`src/rtl/reset_sequencer_pkg.sv`:
```
// Shared types and constants for the reset sequencer.
// Optional build macro: RST_SEQ_NEGEDGE_EN (all flops on negedge clk).
package rst_seq_pkg;

  typedef enum logic [2:0] {
    RESET,
    SYNC,
    HOLD,
    RELEASE,
    RUN
  } seq_state_e;

  localparam int unsigned DEF_SYNC_STAGES = 2;
  localparam int unsigned DEF_MIN_HOLD    = 4;
  localparam int unsigned DEF_STAGGER     = 2;
  localparam int unsigned DEF_NUM_DOMAINS = 3;

  function automatic int unsigned max(input int unsigned a, input int unsigned b);
    return (a > b) ? a : b;
  endfunction

endpackage

```
`src/rtl/reset_sequencer_if.sv`:
```
// Soft-request input and per-domain reset outputs of the reset sequencer.
// Optional build macro: RST_SEQ_NEGEDGE_EN (no effect on this file).
interface reset_sequencer_if
  import rst_seq_pkg::*;
#(
  parameter int unsigned NUM_DOMAINS = DEF_NUM_DOMAINS
);
  logic                   soft_rst_req;
  logic [NUM_DOMAINS-1:0] rst_n;
  logic                   rst_done;
  logic                   busy;

  modport master (output soft_rst_req, input rst_n, input rst_done, input busy);
  modport slave  (input soft_rst_req, output rst_n, output rst_done, output busy);
endinterface

```
`src/rtl/reset_sequencer_sync_chain.sv`:
```
// Release synchroniser for the raw push-button reset, asynchronously cleared.
// Optional build macro: RST_SEQ_NEGEDGE_EN (flops clocked on negedge clk).
module sync_chain
  import rst_seq_pkg::*;
#(
  parameter int unsigned SYNC_STAGES = DEF_SYNC_STAGES
) (
  input  logic clk,
  input  logic RST_n,
  output logic sync_o
);
  // The sequencer's SYNC->HOLD state flop is the final stage, so HOLD
  // begins on the very edge the synchronised release lands.
  localparam int unsigned DEPTH = SYNC_STAGES - 1;

  logic [DEPTH-1:0] sync_q;

`ifdef RST_SEQ_NEGEDGE_EN
  always_ff @(negedge clk or negedge RST_n) begin
`else
  always_ff @(posedge clk or negedge RST_n) begin
`endif
    if (!RST_n) begin
      sync_q <= '0;
    end else begin
      sync_q[0] <= 1'b1;
      for (int unsigned k = 1; k < DEPTH; k++) begin
        sync_q[k] <= sync_q[k-1];
      end
    end
  end

  assign sync_o = sync_q[DEPTH-1];
endmodule

```
`src/rtl/reset_sequencer.sv`:
```
// Board reset sequencer: synchronised release, minimum hold, staggered domain release.
// Optional build macro: RST_SEQ_NEGEDGE_EN (all flops clocked on negedge clk).
module reset_sequencer
  import rst_seq_pkg::*;
#(
  parameter int unsigned SYNC_STAGES = DEF_SYNC_STAGES,
  parameter int unsigned MIN_HOLD    = DEF_MIN_HOLD,
  parameter int unsigned STAGGER     = DEF_STAGGER,
  parameter int unsigned NUM_DOMAINS = DEF_NUM_DOMAINS
) (
  input  logic             clk,
  input  logic             RST_n,
  reset_sequencer_if.slave bus
);
  localparam int unsigned CNT_W = $clog2(max(MIN_HOLD, STAGGER) + 1);
  localparam logic [CNT_W-1:0] HOLD_LAST = CNT_W'(MIN_HOLD - 1);
  localparam logic [CNT_W-1:0] STAG_LAST = CNT_W'(STAGGER - 1);

  seq_state_e             state_q;
  logic [CNT_W-1:0]       cnt_q;
  logic [NUM_DOMAINS-1:0] rst_n_q;
  logic [NUM_DOMAINS-1:0] rst_n_d;
  logic                   done_q;
  logic                   busy_q;
  logic                   synced;
  logic [CNT_W-1:0]       cnt_last;

  sync_chain #(
    .SYNC_STAGES(SYNC_STAGES)
  ) u_sync (
    .clk   (clk),
    .RST_n (RST_n),
    .sync_o(synced)
  );

  // Next release step shifts one more 1 in from bit 0.
  assign rst_n_d  = (rst_n_q << 1) | NUM_DOMAINS'(1);
  assign cnt_last = (state_q == HOLD) ? HOLD_LAST : STAG_LAST;

`ifdef RST_SEQ_NEGEDGE_EN
  always_ff @(negedge clk or negedge RST_n) begin
`else
  always_ff @(posedge clk or negedge RST_n) begin
`endif
    if (!RST_n) begin
      state_q <= RESET;
      cnt_q   <= '0;
      rst_n_q <= '0;
      done_q  <= 1'b0;
      busy_q  <= 1'b0;
    end else begin
      case (state_q)
        RESET: state_q <= SYNC;
        SYNC: begin
          if (synced) begin
            state_q <= HOLD;
            cnt_q   <= '0;
            busy_q  <= 1'b1;
          end
        end
        HOLD, RELEASE, RUN: begin
          if (bus.soft_rst_req) begin
            state_q <= HOLD;
            cnt_q   <= '0;
            rst_n_q <= '0;
            done_q  <= 1'b0;
            busy_q  <= 1'b1;
          end else if (state_q != RUN) begin
            // HOLD and RELEASE share the release step; only the period differs.
            if (cnt_q == cnt_last) begin
              cnt_q   <= '0;
              rst_n_q <= rst_n_d;
              if (&rst_n_d) begin
                state_q <= RUN;
                done_q  <= 1'b1;
                busy_q  <= 1'b0;
              end else begin
                state_q <= RELEASE;
              end
            end else begin
              cnt_q <= cnt_q + CNT_W'(1);
            end
          end
        end
        default: state_q <= RESET;
      endcase
    end
  end

  assign bus.rst_n    = rst_n_q;
  assign bus.rst_done = done_q;
  assign bus.busy     = busy_q;
endmodule
```
`src/flat_wrapper.sv`:
```
// flat-port wrapper written by rule: the top's interface ports become plain ports
module reset_sequencer_flat import rst_seq_pkg::*;
#(
  parameter int unsigned SYNC_STAGES = DEF_SYNC_STAGES,
  parameter int unsigned MIN_HOLD    = DEF_MIN_HOLD,
  parameter int unsigned STAGGER     = DEF_STAGGER,
  parameter int unsigned NUM_DOMAINS = DEF_NUM_DOMAINS
)
  (clk, RST_n, bus_soft_rst_req, bus_rst_n, bus_rst_done, bus_busy);
  reset_sequencer_if #(.NUM_DOMAINS(NUM_DOMAINS)) bus_i ();
  input  logic clk;
  input  logic RST_n;
  input wire logic [$bits(bus_i.soft_rst_req)-1:0] bus_soft_rst_req;
  output wire logic [$bits(bus_i.rst_n)-1:0] bus_rst_n;
  output wire logic [$bits(bus_i.rst_done)-1:0] bus_rst_done;
  output wire logic [$bits(bus_i.busy)-1:0] bus_busy;
  assign bus_i.soft_rst_req = bus_soft_rst_req;
  assign bus_rst_n = bus_i.rst_n;
  assign bus_rst_done = bus_i.rst_done;
  assign bus_busy = bus_i.busy;
  reset_sequencer #(.SYNC_STAGES(SYNC_STAGES), .MIN_HOLD(MIN_HOLD), .STAGGER(STAGGER), .NUM_DOMAINS(NUM_DOMAINS)) u_core (.clk(clk), .RST_n(RST_n), .bus(bus_i));
endmodule
```
`config.mk`:
```
export PLATFORM = ihp-sg13g2
export DESIGN_NAME = reset_sequencer_flat
export DESIGN_NICKNAME = d
export VERILOG_FILES = /design/src/rtl/reset_sequencer_pkg.sv /design/src/rtl/reset_sequencer_if.sv /design/src/rtl/reset_sequencer_sync_chain.sv /design/src/rtl/reset_sequencer.sv /design/src/flat_wrapper.sv
export SDC_FILE = /design/constraint.sdc
export NUM_CORES = 1
export LEC_CHECK = 0
export ABC_AREA = 1
export BUFFER_PORTS_ARGS = -buffer_cell sg13g2_buf_2
export CORE_AREA = 18 18 81 84
export DETAILED_ROUTE_END_ITERATION = 6
export DIE_AREA = 0 0 99 102
export PLACE_DENSITY = 0.58
export SLEW_MARGIN = 0
export SYNTH_ARGS = -nofsm -noshare
export SYNTH_HDL_FRONTEND = slang
export SYNTH_SLANG_ARGS = --single-unit
```
`constraint.sdc`:
```
create_clock -name clk -period 0.91 [get_ports clk]
set_input_delay 0.1365 -clock clk [delete_from_list [all_inputs] [get_ports clk]]
set_output_delay 0.1365 -clock clk [all_outputs]
set_load 0.02 [all_outputs]
```
### Word-level counts from Yosys, hierarchy flattened

Cells that the tools add are included.

* flip-flop bits (word level): 12
* bits in latches: 0
* bits in writable memories: 0
* bits in read-only memories: 0
* bits of input ports: 3
* output and inout port bits: 5
* logic and storage cells: 54
* memories: 0

* add/sub/neg operators: 1
* multipliers: 0
* divide/modulo/power cells: 0
* $lt $le $gt $ge: 0
* equal/unequal tests: 10
* shift operators: 0
* muxes and demuxes: 25
* bitwise logic cells: 0
* reduce and logical (&&, ||, !) cells: 12

Operators with widths (count)
* 3-bit two-way mux: 12
* 1-bit two-way mux: 9
* 3-bit by 2-bit inequality test with 1-bit output, second input constant: 3
* 3-bit case mux with 3 select lines: 1
* 3-bit AND reduction: 3
* 2-bit nonzero test: 4
* 3-bit by 2-bit equality test with 1-bit output, second input constant: 2
* 3-bit case mux with 2 select lines: 1
* 5-bit AND reduction: 1
* 4-bit AND reduction: 1
* 3-bit by 1-bit adder with 3-bit output, second input constant: 1
* 3-bit by 1-bit equality test with 1-bit output, second input constant: 1
* 3-bit equality test: 1
* 3-bit equality test, second input constant: 1
* 3-bit logical NOT: 1
* 3-bit inequality test, second input constant: 1
* 3-bit OR reduction: 1
* 2-bit two-way mux: 1
* 2-bit inequality test, second input constant: 1
* 1-bit case mux with 2 select lines: 1
* 2-bit AND reduction: 1

### Logic depth before layout (Yosys ltp)

Gate-level depths: netlist (run 1).

* depth after elaboration: 7
* depth in mapped cells: 9
* gate-level depth less buffers: 9

### Cells and area by module

Synthesis (run 1) repeated with hierarchy kept, for this count alone.

* cell total of the unflattened synthesis: 83
* area, all modules: 1184.8 um^2

Modules (own cells, without submodules)
* reset_sequencer: times used 1, cells each 81, area each 1128.6 um^2, sequential area each 538.9 um^2
* sync_chain: times used 1, cells each 2, area each 56.2 um^2, sequential area each 49.0 um^2

### Worst setup path after synthesis (run 1)

No wires, ideal clock.

* path kind: reg2reg
* start: register u_core.state_q[1]
* end: register u_core.rst_n_q[2] (netlist: u_core.bus.rst_n[2])
* library setup time: 127 ps
* arrival time: 752 ps
* data required time: 783 ps
* slack: 31 ps
* cell stages (with the launch flop): 9
* buffers on the path: 0
* period minus slack after synthesis: 879 ps
* cell sequence: dfrbpq_1 > inv_4 > nor2_2 > nand2_1 > nand2_1 > nand3_1 > nand2_1 > nand2_2 > o21ai_1

* longest elaborated chain between the ends: 5
* elaborated cells between the ends (all ways): 10
* classes of those cells: eq/ne: 5; mux: 1; reduce/logical: 4

Ends and longest elaborated chain
* from (decl): line reset_sequencer.sv:19 `seq_state_e state_q;`
* from (signal assigned): line reset_sequencer.sv:46 `state_q <= RESET;`
* from (signal assigned): line reset_sequencer.sv:53 `RESET: state_q <= SYNC;`
* from (signal assigned): line reset_sequencer.sv:56 `state_q <= HOLD;`
* 3-bit by 2-bit equality test with 1-bit output: line reset_sequencer.sv:38, reset_sequencer.sv:52
* 2-bit two-way mux: line reset_sequencer.sv:38 `assign cnt_last = (state_q == HOLD) ? HOLD_LAST : STAG_LAST;`
* 3-bit equality test: line reset_sequencer.sv:70 `if (cnt_q == cnt_last) begin`
* 2-bit nonzero test (no source line)
* 3-bit AND reduction (no source line) *
* to (signal assigned): line reset_sequencer.sv:72 `rst_n_q <= rst_n_d;`
* to (decl): line reset_sequencer.sv:21 `logic [NUM_DOMAINS-1:0] rst_n_q;`

Every way passes the cells marked *; elsewhere a longest branch is shown, timed or not.
A chain may end at the register's enable or synchronous reset.

### Worst setup path after layout (run 1)

* start: register u_core.state_q[2]
* end: register u_core.state_q[0]

* longest elaborated chain between the ends: 5
* elaborated cells between the ends (all ways): 14
* classes of those cells: eq/ne: 9; mux: 2; reduce/logical: 3

Ends and longest elaborated chain (line)
* 3-bit by 2-bit equality test with 1-bit output: reset_sequencer.sv:38, reset_sequencer.sv:52
* 2-bit two-way mux: reset_sequencer.sv:38
* 3-bit equality test: reset_sequencer.sv:70
* 3-bit by 2-bit inequality test with 1-bit output (no source line)
* 3-bit AND reduction (no source line)

Several ways; a longest one is shown, not always the timed one.

==> results.md, run 1 <==
- Int Power: 1.38 mW
- Final global-route overflow total: 0
- Synth-to-Final Area Change: 26.3%
- Average footprint of a synthesized cell: 14.2 um2
- Critical path required time: 0.96 ns
- Number of top-level design ports: 8
- Xor and xnor fraction of the mapped netlist area: 2.44%
- Run status: finished, violations left
- Worst setup slack after placement: -0.118 ns
- Proportion of layout cells with a drive suffix above 1: 34.2%
- Clock transition time at the flip-flop clock pins of the worst setup and hold paths: 0.07 ns
- Max frequency: 1010 MHz
- Fraction of power consumed by combinational cells: 41.6%
- Insertion delay to the later sink of the worst-skew pair: 0.17 ns
- Clock tree from TritonCTS: built
- Hold-fix buffers, CTS: 0
- Combined area of all synthesized cells: 1190 um2
- Post-synthesis net count: 87
- Static Leak: 160 nW
- Post-synthesis simple-gate area fraction: 35.8%
- R2r startpoint: u_core.state_q[2]$_DFFE_PN0P_
- Most common cell after layout, fill and taps aside: nand2_1
- Aggregate global-route resource usage: 3.11%
- # Max-Cap Violations: 0
- Multiplexer share of the synthesized area: 0%
- Slowest stage delay, CP: 0.22 ns
- Total power draw: 2.05 mW
- Worst Hold Launch: bus_soft_rst_req
- Largest net degree at the start of global routing: 8
- Commonest cells after routing, fill and taps aside: nand2_1, buf_1, buf_2
- Worst Skew: 0.00336 ns
- Final cycle utilization of the critical path: 109%
- Number of port buffers: 7
- Class of the most critical hold timing path: input pin to flop
- Total DRC errors in the routed layout: 0
- Min Tclk post-route: 0.988 ns
- CP bufs+invs: 2
- Main combinational cell family by area after synthesis: simple AND/OR/NAND/NOR gates
- # nets final: 122
- Initial core utilization: 29.7%
- Clock network fraction of total power: 8.3%
- Setup slack after layout: -0.0781 ns
- Crit-path max FO: 4
- Peak supply drop: 8.89 mV
- Fraction of power consumed by sequential logic: 50.0%
- Crit Path Category: flop to flop
- Critical path data arrival time: 1.04 ns
- Final count of hold timing violations: 0
- Max-fanout violation count: 0
- Least-Margin Pin Slew: 0.126 ns
- Instance count of the mapped netlist: 84
- Die X: 99 um
- Detailed-route wire length per cell: 17.5 um
- Kind of end point of the critical path: flop
- Share of the synthesized area in compound gates (AO/OA/AOI/OAI): 5.48%
- TritonCTS Sinks: 12
- Remaining number of nets flagged by the antenna check after routing: 0
- Worst-path cell with the longest stage delay: dfrbpq_2
- Number of register bits inferred by synthesis: 12
- Crit path launch type: flop
- Antenna violations before repair: 0
- Failing checks: negative setup slack
- Cell-by-cell trace of the critical path: inv_2 > nor3_2 > nor2_2 > nor2_2 > buf_2 > nand2_2 > nand2_2 > nand2_1 > o21ai_1
- Via count of the first global-routing pass: 578
- Number of tapcells: 0
- Vias per std cell: 5.03
- First-pass iteration count of the detailed router: 4
- Clock Tree Root: buf_2
- Total die area: 10100 um2
- Vias after detailed routing: 588
- Clock Path Buffers: 2
- CTS buffer count: 3
- Row Count: 17
- Cell class contributing the biggest share of worst-path delay: simple AND/OR/NAND/NOR gates
- Number of warnings issued by yosys: 1
- Final setup vio count: 11
- Setup repair after global routing missed its margin: true
- Worst relative slew slack: 95.0%
- Final max-slew violation count: 0
- First DRT Iteration DRCs: 18
- Die Y: 102 um
- PD cells: 1360 nW/um2
- Detailed-placement wirelength estimate: 1.57 mm
- Proportion of synthesized chip area in sequential cells: 49.3%
- Net switching share of the total power: 32.8%
- Number of antenna cells inserted: 0
- Setup crit start: u_core.state_q[2]$_DFFE_PN0P_
- Maximum level of the CTS H-tree: 1
- Number of unique standard cell types used by synthesis: 19
- Weighted congestion at the end of routability-driven global placement: 0.460
- Total wire length after detailed routing: 2.05 mm
- Core area: 4010 um2
- Net Switching: 673 uW
- First-pass GRT wire length: 3.41 mm
state kept, by name, summed over array words and instances (netlist names):
register              count
u_core.bus.rst_n          3
u_core.u_sync.sync_o      1
u_core.cnt_q              3
u_core.bus.busy           1
u_core.state_q            3
u_core.bus.rst_done       1
power groups by stage:
stage | clock network [mW] | logic [mW] | registers, mW
3_3_place_gp | 0 | 0.729 | 1.03
6_report | 0.171 | 0.856 | 1.03
2_1_floorplan | 0 | 0.424 | 1.08
3_5_place_dp | 0 | 0.738 | 1.04
4_1_cts | 0.182 | 0.798 | 1.03
5_1_grt | 0.199 | 0.956 | 1.05
cell usage after synthesis:
cell type   n  area share (%)
nand2_1    28              17
dfrbpq_1   12              49
inv_1       8             3.7
nand3_1     8             6.1
nor2_2      4             3.7
o21ai_1     4             3.0
inv_2       3             1.8
nor2_1      3             1.8
a21oi_1     2             1.5
nand2_2     2             1.8
nor3_2      2             2.7
a22oi_1     1            0.91
inv_4       1            0.91
nand2b_1    1            0.76
nand3b_1    1             1.1
nor2b_1     1            0.76
tiehi       1            0.61
xnor2_1     1             1.2
xor2_1      1             1.2
per-stage QoR:
stage / TNS, ns / util, % / cell area [um2] / hold WS (ns) / cells
2_1_floorplan: 0 / - / 1190 / 0.218 / 84
3_3_place_gp: -0.955 / 34.3 / 1370 / 0.279 / 107
3_5_place_dp: -1.05 / 34.3 / 1370 / 0.282 / 107
4_1_cts: -0.707 / 36.8 / 1480 / 0.128 / 116
5_1_grt: -1.63 / 37.6 / 1510 / 0.118 / 117
6_report: -0.665 / 37.6 / 1510 / 0.129 / 117
layout make-up:
class / count / area [um2]
Fill cell: 280 / 2500
Sequential cell: 12 / 593
Multi-Input combinational cell: 59 / 555
Timing Repair Buffer: 30 / 243
Inverter: 12 / 79.8
Clock buffer: 3 / 27.2
Tie cell: 1 / 7.26
repair_timing:
item                                    in CTS  in global routing
endpoints found under the hold margin        0                  0
pin swaps                                    7                  5
gates resized for setup                     10                  5
endpoints found under the setup margin      11                 11
setup buffers                                6                  1
kinds of logic (layout without fill, tap and decap cells):
logic type      after synthesis  count (layout)
simple gates                 50              50
flops                        12              12
buf+inv                      12              45
compound gates                7               7
xor+xnor                      2               2
other cells                   1               1
worst paths after layout:
check | endpoint | slack (ns) | depth (start not counted)
worst min-delay path | u_core.bus.rst_n[0]$_DFFE_PN0P_ | 0.13 | 2
worst max-delay path | u_core.state_q[0]$_DFFE_PN0P_ | -0.08 | 9
worst min register to register | u_core.bus.rst_n[2]$_DFFE_PN0P_ | 0.30 | 2
max in group asynchronous | u_core.u_sync.sync_o$_DFF_PN0_ | 0.52 | 2
worst max register to register | u_core.state_q[0]$_DFFE_PN0P_ | -0.08 | 9
min in group asynchronous | u_core.state_q[2]$_DFFE_PN0P_ | 0.19 | 1
routing by layer:
metal | vias to the layer above | track usage (%) | routed length, um
Metal1 | 337 | - | -
Metal2 | 238 | 7.80 | 1120
Metal3 | 13 | 4.91 | 834
Metal4 | 0 | 0 | 91
Metal5 | - | 0 | 0
Note: power is estimated with default switching activity, not from simulation.
==> run 2: changes to the inputs <==
- ABC_AREA: 1 -> unset
- CTS_CLUSTER_SIZE: unset -> 6
- PLACE_DENSITY: 0.58 -> 0.59
==> run 2 against run 1 <==
Net effect: clock skew is 0.0063 ns higher; first-iteration DRC count is 89% higher; clock power is 12% higher; non-clock buffer count is 14 higher; largest power group unchanged; cell count is 6.8% higher; worst setup slack worse by 0.031 ns; sequential share of layout area is 2.2 points lower; the run still ends with negative setup slack unresolved; synthesized area is 2.4% higher.
==> results.md, run 2 <==
- Detailed-placement wirelength estimate: 1.78 mm
- Peak supply drop: 16.7 mV
- Synth-to-Final Area Change: 30.6%
- Average footprint of a synthesized cell: 15.5 um2
- Synth area leader: dfrbpq_1
- Via count of the first global-routing pass: 719
- # nets final: 129
- Multiplexer share of the synthesized area: 2.97%
- Weighted congestion at the end of routability-driven global placement: 0.456
- Number of tapcells: 0
- TritonCTS Sinks: 12
- Cell class contributing the biggest share of worst-path delay: simple AND/OR/NAND/NOR gates
- First-pass GRT wire length: 4.02 mm
- Final setup vio count: 11
- Post-synthesis simple-gate area fraction: 24.4%
- Crit Path Category: flop to flop
- Slowest stage delay, CP: 0.22 ns
- Combined area of all synthesized cells: 1220 um2
- Proportion of layout cells with a drive suffix above 1: 20.8%
- Largest net degree at the start of global routing: 9
- Die X: 99 um
- Number of top-level design ports: 8
- First DRT Iteration DRCs: 34
- Remaining number of nets flagged by the antenna check after routing: 0
- Share of the synthesized area in compound gates (AO/OA/AOI/OAI): 20.6%
- Vias per std cell: 5.62
- Clock Tree Root: buf_2
- Number of register bits inferred by synthesis: 12
- Die Y: 102 um
- Hold-fix buffers, CTS: 0
- Max frequency: 981 MHz
- R2r setup slk: -0.11 ns
- Number of placed cells counting well taps: 111
- Crit path launch type: flop
- Max-fanout violation count: 0
- Worst relative slew slack: 94.0%
- Worst Skew: 0.00964 ns
- Static Leak: 156 nW
- Aggregate global-route resource usage: 3.64%
- PD cells: 1160 nW/um2
- Critical path required time: 0.96 ns
- Final count of hold timing violations: 0
- Instance count of the mapped netlist: 79
- Total wire length after detailed routing: 2.41 mm
- Setup slack after layout: -0.109 ns
- Final max-slew violation count: 0
- Setup repair after global routing missed its margin: true
- Post-synthesis net count: 82
- Min Tclk post-route: 1.02 ns
- Top_reg_cell synth: dfrbpq_1
- Most common cell after layout, fill and taps aside: buf_1
- Worst R2R Path Depth: 6
- Xor and xnor fraction of the mapped netlist area: 0%
- Number of port buffers: 7
- Number of antenna cells inserted: 0
- Crit-path max FO: 5
- Kind of end point of the critical path: flop
- R2r startpoint: u_core.state_q[2]$_DFFE_PN0P_
- Class of the most critical hold timing path: input pin to async pin
- Insertion delay to the later sink of the worst-skew pair: 0.18 ns
- Failing checks: negative setup slack
- Clock Path Buffers: 2
- CTS buffer count: 3
- Least-Margin Pin Slew: 0.150 ns
- Detailed-route wire length per cell: 19.3 um
- Proportion of synthesized chip area in sequential cells: 48.2%
- Vias after detailed routing: 703
- Total die area: 10100 um2
- Final core area utilization: 39.8%
- Maximum level of the CTS H-tree: 1
- Commonest cells post-synth: dfrbpq_1, o21ai_1, a21oi_1, nor2_1, nor2b_1
- Main combinational cell family by area after synthesis: simple AND/OR/NAND/NOR gates
- Cell-by-cell trace of the critical path: nand2b_2 > o21ai_1 > nand4_1 > buf_2 > nand2b_1 > a22oi_1
- Capturing point of the worst reg2reg path: u_core.bus.rst_done$_DFFE_PN0P_
- Clock transition time at the flip-flop clock pins of the worst setup and hold paths: 0.08 ns
- First-pass iteration count of the detailed router: 4
- Final global-route overflow total: 0
- Critical path data arrival time: 1.07 ns
- Initial core utilization: 30.5%
- Row Count: 17
- Number of unique standard cell types used by synthesis: 24
- Commonest cells after routing, fill and taps aside: buf_1, buf_2, o21ai_1
- Clock tree from TritonCTS: built
- Run status: finished, violations left
- CP bufs+invs: 1
- Count of non-filler cells in the finished layout: 125
- Share of the synthesized area in the top cell type: 48.2%
- Core area: 4010 um2
- Worst-path cell with the longest stage delay: dfrbpq_2
- Final cycle utilization of the critical path: 112%
- Antenna violations before repair: 0
- Number of warnings issued by yosys: 1
- Total DRC errors in the routed layout: 0
- Cell types occupying the most area after synthesis: dfrbpq_1, o21ai_1, a21oi_1
- # Max-Cap Violations: 0
run 2: cell types whose count changed after synthesis, moves of 3 or more:
| cell | before | now |
|---|---|---|
| o21ai_1 | 4 | 12 |
| nand2_1 | 28 | 5 |
| nor2_1 | 3 | 7 |
| nor2b_1 | 1 | 6 |
| inv_2 | 3 | 0 |
| a21oi_1 | 2 | 7 |
| nor2_2 | 4 | 1 |
| nand3_1 | 8 | 3 |
| inv_1 | 8 | 3 |
| a22oi_1 | 1 | 5 |
run 2: cells by family after synthesis:
| kind of cell | Yosys count |
|---|---|
| compound gates | 26 |
| flops | 12 |
| mux | 2 |
| buf+inv | 5 |
| simple gates | 33 |
| other cells | 1 |
run 2: worst register-to-register path: cells and delay by family (launching register included):
family          cells  stage delay, ns
simple gates        3            0.33
compound gates      2            0.22
buf+inv             1            0.12
flops               1            0.22
run 2: power by group:
| group | internal [mW] | switching [mW] | total (mW) |
|---|---|---|---|
| sequential | 0.875 | 0.0735 | 0.948 |
| combinational | 0.341 | 0.364 | 0.705 |
| clock | 0.0783 | 0.113 | 0.191 |
run 2: worst max path at each step:
stage,depth (start not counted),end,start,slack [ns]
6_report,6,u_core.bus.rst_done$_DFFE_PN0P_,u_core.state_q[2]$_DFFE_PN0P_,-0.11
5_1_grt,6,u_core.bus.rst_done$_DFFE_PN0P_,u_core.state_q[2]$_DFFE_PN0P_,-0.17
4_1_cts,6,u_core.bus.rst_done$_DFFE_PN0P_,u_core.state_q[2]$_DFFE_PN0P_,-0.1
3_5_place_dp,5,u_core.state_q[2]$_DFFE_PN0P_,u_core.state_q[2]$_DFFE_PN0P_,-0.11
3_3_place_gp,5,u_core.state_q[2]$_DFFE_PN0P_,u_core.state_q[2]$_DFFE_PN0P_,-0.09
2_1_floorplan,5,u_core.cnt_q[2]$_DFFE_PN0P_,u_core.state_q[1]$_DFFE_PN0P_,-0.04
run 2: layout make-up:
type	count	area, um2
Inverter	3	16.3
Timing Repair Buffer	44	337
Tie cell	1	7.26
Clock buffer	4	34.5
Multi-Input combinational cell	61	606
Fill cell	265	2410
Sequential cell	12	593
run 2: stage by stage:
step / hold WS, ns / TNS [ns] / instance area (um2) / power, mW / setup slack [ns]
2_1_floorplan: 0.234 / -0.147 / 1230 / 1.34 / -0.0398
3_3_place_gp: 0.282 / -0.402 / 1470 / 1.57 / -0.0880
3_5_place_dp: 0.281 / -0.601 / 1470 / 1.58 / -0.107
4_1_cts: 0.165 / -0.730 / 1580 / 1.82 / -0.0992
5_1_grt: 0.161 / -1.43 / 1590 / 1.96 / -0.172
6_report: 0.179 / -0.785 / 1590 / 1.84 / -0.109
run 2: what timing repair did:
item                                    4_1_cts  5_1_grt
pin swaps                                     5        7
endpoints found under the setup margin       11       11
resized for setup                             5        2
setup buffers                                 9        3
run 2: layer usage:
layer	up-vias	GRT usage, %	routed length (um)	part of all wire, %
Metal1	374	-	-	-
Metal2	315	9.50	1300	54
Metal3	14	5.46	1030	43
Metal4	0	0	82	3.4
Metal5	-	0	0	0
